<file path="config.mk">
export PLATFORM = asap7
export DESIGN_NAME = imem_loader
export DESIGN_NICKNAME = d
export VERILOG_FILES = /design/src/rtl/loader_pkg.sv /design/src/rtl/imem_loader.sv
export SDC_FILE = /design/constraint.sdc
export NUM_CORES = 1
export LEC_CHECK = 0
export BUFFER_PORTS_ARGS = -buffer_cell BUFx4_ASAP7_75t_R
export CORE_MARGIN = 1
export CORE_UTILIZATION = 32
export CORNER = BC
export CTS_CLUSTER_DIAMETER = 10
export DETAILED_ROUTE_END_ITERATION = 10
export PLACE_DENSITY = 0.57
export RECOVER_POWER = 25
export SLEW_MARGIN = 20
export SYNTH_ARGS = -nofsm -noshare
export SYNTH_HDL_FRONTEND = slang
export SYNTH_SLANG_ARGS = --single-unit
</file>
<file path="constraint.sdc">
# times in ps, capacitances in fF
create_clock -name clk -period 550 [get_ports clk]
set_input_delay 27.5 -clock clk [delete_from_list [all_inputs] [get_ports clk]]
set_output_delay 27.5 -clock clk [all_outputs]
set_load 10 [all_outputs]
</file>
<file path="src/rtl/loader_pkg.sv">
// Shared types for the boot-time instruction memory loader.
package loader_pkg;

  localparam logic [7:0] SYNC_BYTE_DEF = 8'hA5;

  typedef enum logic [2:0] {
    S_IDLE,
    S_COUNT,
    S_HI,
    S_LO,
    S_CSUM,
    S_DONE,
    S_ERR
  } state_t;

endpackage

</file>
<file path="src/rtl/imem_loader.sv">
// Boot loader: frames a byte stream into 16-bit words, writes them to instruction
// memory and releases the CPU only after the frame checksum matches.
//
// state   | meaning
// S_IDLE  | waiting for sync byte, other bytes dropped
// S_COUNT | next byte is word count N (0 means 256)
// S_HI    | next byte is high byte of a word
// S_LO    | next byte is low byte; word is written
// S_CSUM  | next byte is XOR checksum of all data bytes
// S_DONE  | frame loaded, CPU released; sync byte restarts
// S_ERR   | checksum failed, CPU held; sync byte restarts
module imem_loader
  import loader_pkg::*;
#(
  parameter int          address_size     = 8,
  parameter int          instruction_size = 16,
  parameter logic [7:0]  SYNC_BYTE        = SYNC_BYTE_DEF
) (
  input  logic                        clk,
  input  logic                        reset_n,
  input  logic                        in_valid,
  input  logic [7:0]                  in_data,
  output logic                        in_ready,
  output logic                        im_we,
  output logic [address_size-1:0]     im_addr,
  output logic [instruction_size-1:0] im_wdata,
  output logic                        cpu_hold,
  output logic                        load_done,
  output logic                        load_error
);

  state_t                  state, state_nx;
  logic [address_size-1:0] addr_cnt;
  logic [8:0]              words_left;
  logic [7:0]              csum;
  logic [7:0]              hi_byte;
  logic                    is_sync;
  logic                    last_word;
  logic                    csum_ok;

  assign in_ready  = 1'b1;
  assign is_sync   = (in_data == SYNC_BYTE);
  assign last_word = (words_left == 9'd1);
  assign csum_ok   = (in_data == csum);

  always_ff @(posedge clk or negedge reset_n) begin
    if (!reset_n) state <= S_IDLE;
    else          state <= state_nx;
  end

  always_comb begin
    state_nx = state;
    if (in_valid) begin
      case (state)
        S_IDLE, S_DONE, S_ERR: if (is_sync) state_nx = S_COUNT;
        S_COUNT:               state_nx = S_HI;
        S_HI:                  state_nx = S_LO;
        S_LO:                  state_nx = last_word ? S_CSUM : S_HI;
        S_CSUM:                state_nx = csum_ok ? S_DONE : S_ERR;
        default:               state_nx = S_IDLE;
      endcase
    end
  end

  // words_left counts down from N; a zero count byte loads 256
  always_ff @(posedge clk or negedge reset_n) begin
    if (!reset_n) begin
      im_we      <= 1'b0;
      im_addr    <= '0;
      im_wdata   <= '0;
      cpu_hold   <= 1'b1;
      load_done  <= 1'b0;
      load_error <= 1'b0;
      addr_cnt   <= '0;
      words_left <= '0;
      csum       <= '0;
      hi_byte    <= '0;
    end else begin
      im_we <= 1'b0;
      if (in_valid) begin
        case (state)
          S_IDLE, S_DONE, S_ERR: begin
            if (is_sync) begin
              cpu_hold   <= 1'b1;
              load_done  <= 1'b0;
              load_error <= 1'b0;
            end
          end
          S_COUNT: begin
            words_left <= {(in_data == 8'h00), in_data};
            addr_cnt   <= '0;
            csum       <= '0;
          end
          S_HI: begin
            hi_byte <= in_data;
            csum    <= csum ^ in_data;
          end
          S_LO: begin
            im_we      <= 1'b1;
            im_addr    <= addr_cnt;
            im_wdata   <= instruction_size'({hi_byte, in_data});
            csum       <= csum ^ in_data;
            addr_cnt   <= addr_cnt + 1'b1;
            words_left <= words_left - 9'd1;
          end
          S_CSUM: begin
            if (csum_ok) begin
              load_done <= 1'b1;
              cpu_hold  <= 1'b0;
            end else begin
              load_error <= 1'b1;
            end
          end
          default: ;
        endcase
      end
    end
  end

endmodule

</file>
; Word level (Yosys, flattened, before mapping)
; Index checks and enable logic that the tools add are counted.
[word_totals]
output_inout_bits = 29
reg_bits = 64
elab_cells = 57
[op_classes]
bitwise_logic = 1
muxes = 17
n_addsub = 2
n_eq_ne = 12
reduce_logical = 14
[op_table]
columns = op, n
row1 = $pmux W8 S2, 2
row2 = $pmux W9 S2, 1
row3 = $pmux W3 S5, 1
row4 = $reduce_and A2 Y1, 5
row5 = $eq A3 B3 Y1 const B, 3
row6 = $eq A9 B1 Y1 const B, 1
row7 = $sub A9 B1 Y9 const B, 1
row8 = $add A8 B1 Y8 const B, 1
row9 = $eq A8 B8 Y1, 1
row10 = $eq A8 B8 Y1 const B, 1
row11 = $logic_not A8 Y1, 1
row12 = $reduce_and A4 Y1, 2
row13 = $xor A8 B8 Y8, 1
row14 = $mux W1, 7
row15 = $eq A3 B2 Y1 const B, 2
row16 = $mux W3, 2
row17 = $ne A2 B2 Y1 const B, 3
row18 = $pmux W1 S2, 3
row19 = $reduce_bool A2 Y1, 3
row20 = $eq A3 B1 Y1 const B, 1
row21 = $logic_not A3 Y1, 1
row22 = $reduce_or A3 Y1, 1
row23 = $mux W2, 1
row24 = $reduce_or A2 Y1, 1

; Logic depth before layout (Yosys ltp)
[logic_depth]
depth_word = 4
ltp_mapped = 7

; Worst setup path before layout
; OpenSTA, ideal clock, no wires.
[synth_timing]
kind = reg-to-reg
start = register state[0]
end = register addr_cnt[7]
setup_slack_ps = 346.5
setup_ps = 14.6
arrival_ps = 188.9
required_time_ps = 535.4
n_path_buf = 1
path_stages_with_launch = 7
path_cell_list = DFFASRHQNx1 > BUFx6f > OR4x1 > OR5x1 > OR2x2 > XOR2x2 > AND2x4
[synth_between]
elab_chain_len = 3
elab_cells_between_ends = 5
classes_between = eq/ne: 2 / mux: 1 / reduce/logical: 2
[synth_rtl]
columns = element, line_no
row1 = start: declaration, imem_loader.sv:32  ; state_t state, state_nx;
row2 = start signal: assignment, imem_loader.sv:48  ; else state <= state_nx;
row3 = $eq A3 B2 Y1 / $eq A3 B1 Y1 (equally long branches), imem_loader.sv:81  ; case (state)
row4 = $reduce_bool A2 Y1 (no line), -
row5 = $reduce_and A2 Y1 (no line), -
row6 = end signal: assignment, imem_loader.sv:103  ; addr_cnt <= addr_cnt + 1'b1;
row7 = end: declaration, imem_loader.sv:33  ; logic [address_size-1:0] addr_cnt;
; Parallel ways exist; a longest one is shown, timed or not.
; A chain may end at the register's enable or synchronous reset.

; Worst setup path in the final report
[layout_timing]
start = register state[0]
end = register im_addr[2]
[layout_between]
elab_chain_len = 2
[layout_rtl]
columns = element, line_no
row1 = $eq A3 B2 Y1, imem_loader.sv:81
row2 = $reduce_and A2 Y1 (no line), -
row3 = end signal: assignment, imem_loader.sv:100  ; im_addr <= addr_cnt;
row4 = end: declaration, imem_loader.sv:25  ; output logic [address_size-1:0] im_addr,
; Every way passes these cells.

==> out/metrics.csv <==
stage;metric;value;unit
outcome;status;finished clean;
critical_path;cp.arrival;375;ps
synthesis;synth_seq_cells;64;
power_and_ir_drop;fin_total_pwr;1.03;mW
clock_network;postCtsSetupRepairBufs;0;
critical_path;cp.required;583;ps
placement;dp_cells;505;
layout;diodes;0;
timing;hold_viol;0;
detailed_routing;dr_wl_m3;452;um
critical_path;cp-start-kind;flip-flop;
layout;nets;437;
detailed_routing;drc_errors;0;
die;die_h;14.3;um
synthesis;synth_comb_area_leader;compound AO/OA/AOI/OAI gates;
die;die_area;206;sq um
die;die_w;14.3;um
power_and_ir_drop;ir_worst_vdd;2.35;mV
detailed_routing;wl_m2;378;um
critical_path;worstSetupPathType;reg -> reg;
timing;setup_viol_count_final;0;
timing;fin_hold_ws;4.15;ps
critical_path;crit_fanout;31;
die;rows;45;
layout;stdcell_count;521;
synthesis;seq_area_frac_synth;0.498;
timing;tns;0;ps
detailed_routing;via_count;3223;
detailed_routing;routed_wl;923;um
timing;worst_pin_slew;226;ps
synthesis;synth-compound-area-share;0.209;
synthesis;synth_cell_types;31;
die;pin_count;40;
layout;finalInstanceArea;57.9;sq um
synthesis;synth_area_leaders;DFFASRHQNx1 (50%), OA21x2 (6.9%), NAND2x1 (6.5%);
grt;grt_busiest_layer;M2;
detailed_routing;dr.pass1.iters;4;
detailed_routing;first_iter_violations;81;
grt;grt_remaining_overflow;0;
grt;grtUsagem3;0.116;
timing;period_share;0.622;
detailed_routing;antenna_left;0;
synthesis;yosys_warnings;1;
clock_network;cts.sinks;64;
clock_network;clkSlewWorstSetupHoldPaths;17;ps
clock_network;cts_resized;0;
layout;drive_above_1_share;0.262;
critical_path;critPathCaptureType;flip-flop;
worst_hold_path;min_path_type;in -> reg;
synthesis;synthAdderAreaFrac;0.00269;
die;initial_core_util;0.326;
detailed_routing;routed_via_density;6.19;
grt;grt_pass1_vias;3066;
timing;maxSlewViolCount;0;
synthesis;yosysMostFrequentCell;DFFASRHQNx1;
clock_network;cts_max_path_buffers;2;
synthesis;ys_async_sr_fraction;1.00;
placement;placed_area;56.2;sq um
synthesis;yosys-top-cells-count;DFFASRHQNx1 (64), INVx1 (40), NAND2x1 (36);
layout;fillCellCount;730;
synthesis;synthSimpleGateAreaFrac;0.186;
flow_run;maxCapViolCount;0;
synthesis;yosys.area_share.xor_xnor;0.0263;
synthesis;yosysTopAreaCellShare;0.498;
power_and_ir_drop;power_leakage;27.1;nW
layout;syn_to_final_growth;18.9;%
grt;grt.m2_usage;0.129;
grt;grt_util_m4;0.0152;
die;core;150;sq um
timing;period_minus_slack;342;ps
detailed_routing;wl_per_cell;1.77;um
clock_network;root_buffer;BUFx4;
grt;track_usage;0.0576;
grt;grt_pass1_wl;1520;um
timing;fmax;2920;MHz
clock_network;cts_tree;done;
synthesis;synth_top_area_cell;DFFASRHQNx1;
clock_network;clock_latency;47;ps
placement;gp_congestion;0.532;
synthesis;synth_cells;336;
clock_network;htreeDepth;3;
timing;max-slew-margin-rel;0.295;
synthesis;netlist_area;48.7;sq um
clock_network;cts_buffers;9;
synthesis;synth_flop_cell;DFFASRHQNx1;
timing;clock_skew;2.83;ps
timing;rsz0062_at_grt;false;
synthesis;avgSynthCellArea;0.145;sq um
power_and_ir_drop;powerDensity;17800;nW/um^2
grt;grt_max_degree;65;
detailed_routing;wl_m4;61;um
placement;hpwl;649;um
placement;portBuffers;38;
clock_network;cts_hold_buf;0;
report_power, final:
group | switching [mW] | leakage (nW) | internal (mW)
clock | 0.0708 | 1.41 | 0.0653
combinational | 0.298 | 18.2 | 0.221
sequential | 0.0834 | 7.41 | 0.294
total | 0.452 | 27.1 | 0.580
worst max-delay path, stage by stage (launching register included):
cell	delay, ps
DFFASRHQNx1	71
INVx1	31
AND3x1	75
NAND2x1	46
INVx2	60
OA21x2	29
path summary, 6_finish.rpt:
path,slack [ps],cells past startpoint,to,startpoint
max in group asynchronous,452,1,cpu_hold,reset_n
max,208,5,im_addr[2],state[0]
min,4,2,hi_byte[5],in_data[5]
min reg2reg,40,1,im_addr[0],im_addr[0]
max reg2reg,208,5,im_addr[2],state[0]
min in group asynchronous,24,1,csum[0],reset_n
cell usage in the layout, fill, tap and decap left out:
cell type / n
INVx4: 2
AND2x2: 1
INVx1: 40
OR2x2: 7
AOI21x1: 8
XOR2x2: 8
OR3x1: 6
AND2x4: 1
AO22x1: 1
MAJx2: 1
BUFx2: 1
AND4x1: 8
INVx2: 3
NOR2x1: 13
DFFASRHQNx1: 64
OR4x1: 3
AO21x2: 1
TIEHIx1: 65
AO21x1: 30
NAND2x1: 36
OAI22x1: 10
OAI21x1: 5
OR5x1: 1
OA211x2: 4
AOI22x1: 2
BUFx8: 1
AND3x1: 22
AND5x1: 2
OA21x2: 33
AO32x1: 2
BUFx12: 1
INVx5: 2
INVx3: 1
BUFx4: 46
routing by layer:
layer	vias up	share of wire
M7	-	0
M6	0	0
M5	0	0.033
M4	37	0.066
M3	151	0.49
M2	1799	0.41
M1	1236	-
state kept, by name, indices dropped and copies added, names as in the netlist, 3 cells and up:
register    count
words_left      9
hi_byte         8
im_wdata       16
addr_cnt        8
csum            8
im_addr         8
state           3
layout make-up:
| class | count | area [sq um] | area share |
|---|---|---|---|
| clock buffers | 11 | 1.33 | 0.0229 |
| inverters | 43 | 1.92 | 0.0332 |
| well taps | 90 | 2.62 | 0.0453 |
| repair buffers | 38 | 3.85 | 0.0664 |
| tie cells | 65 | 2.84 | 0.0491 |
| clock inverters | 5 | 0.452 | 0.00780 |
| flip-flops and latches | 64 | 24.3 | 0.419 |
| multi-input cells | 205 | 20.7 | 0.357 |
logic make-up (layout without fill, tap and decap cells):
| group | after synthesis | count (layout) |
|---|---|---|
| AO/OA/AOI/OAI | 96 | 96 |
| XOR/XNOR | 8 | 8 |
| adder cells (fa/ha/maj) | 1 | 1 |
| buffers and inverters | 66 | 97 |
| flip-flops | 64 | 64 |
| other | 1 | 65 |
| AND/OR/NAND/NOR | 100 | 100 |
through the flow:
stage / utilization / setup slack, ps
final: 0.387 / 208
after global routing: 0.387 / 193
after CTS: 0.388 / 216
after detailed placement: 0.376 / 219
after global placement: 0.376 / 225
after floorplan: - / 346
No activity file was read; power rests on OpenSTA's default activity.
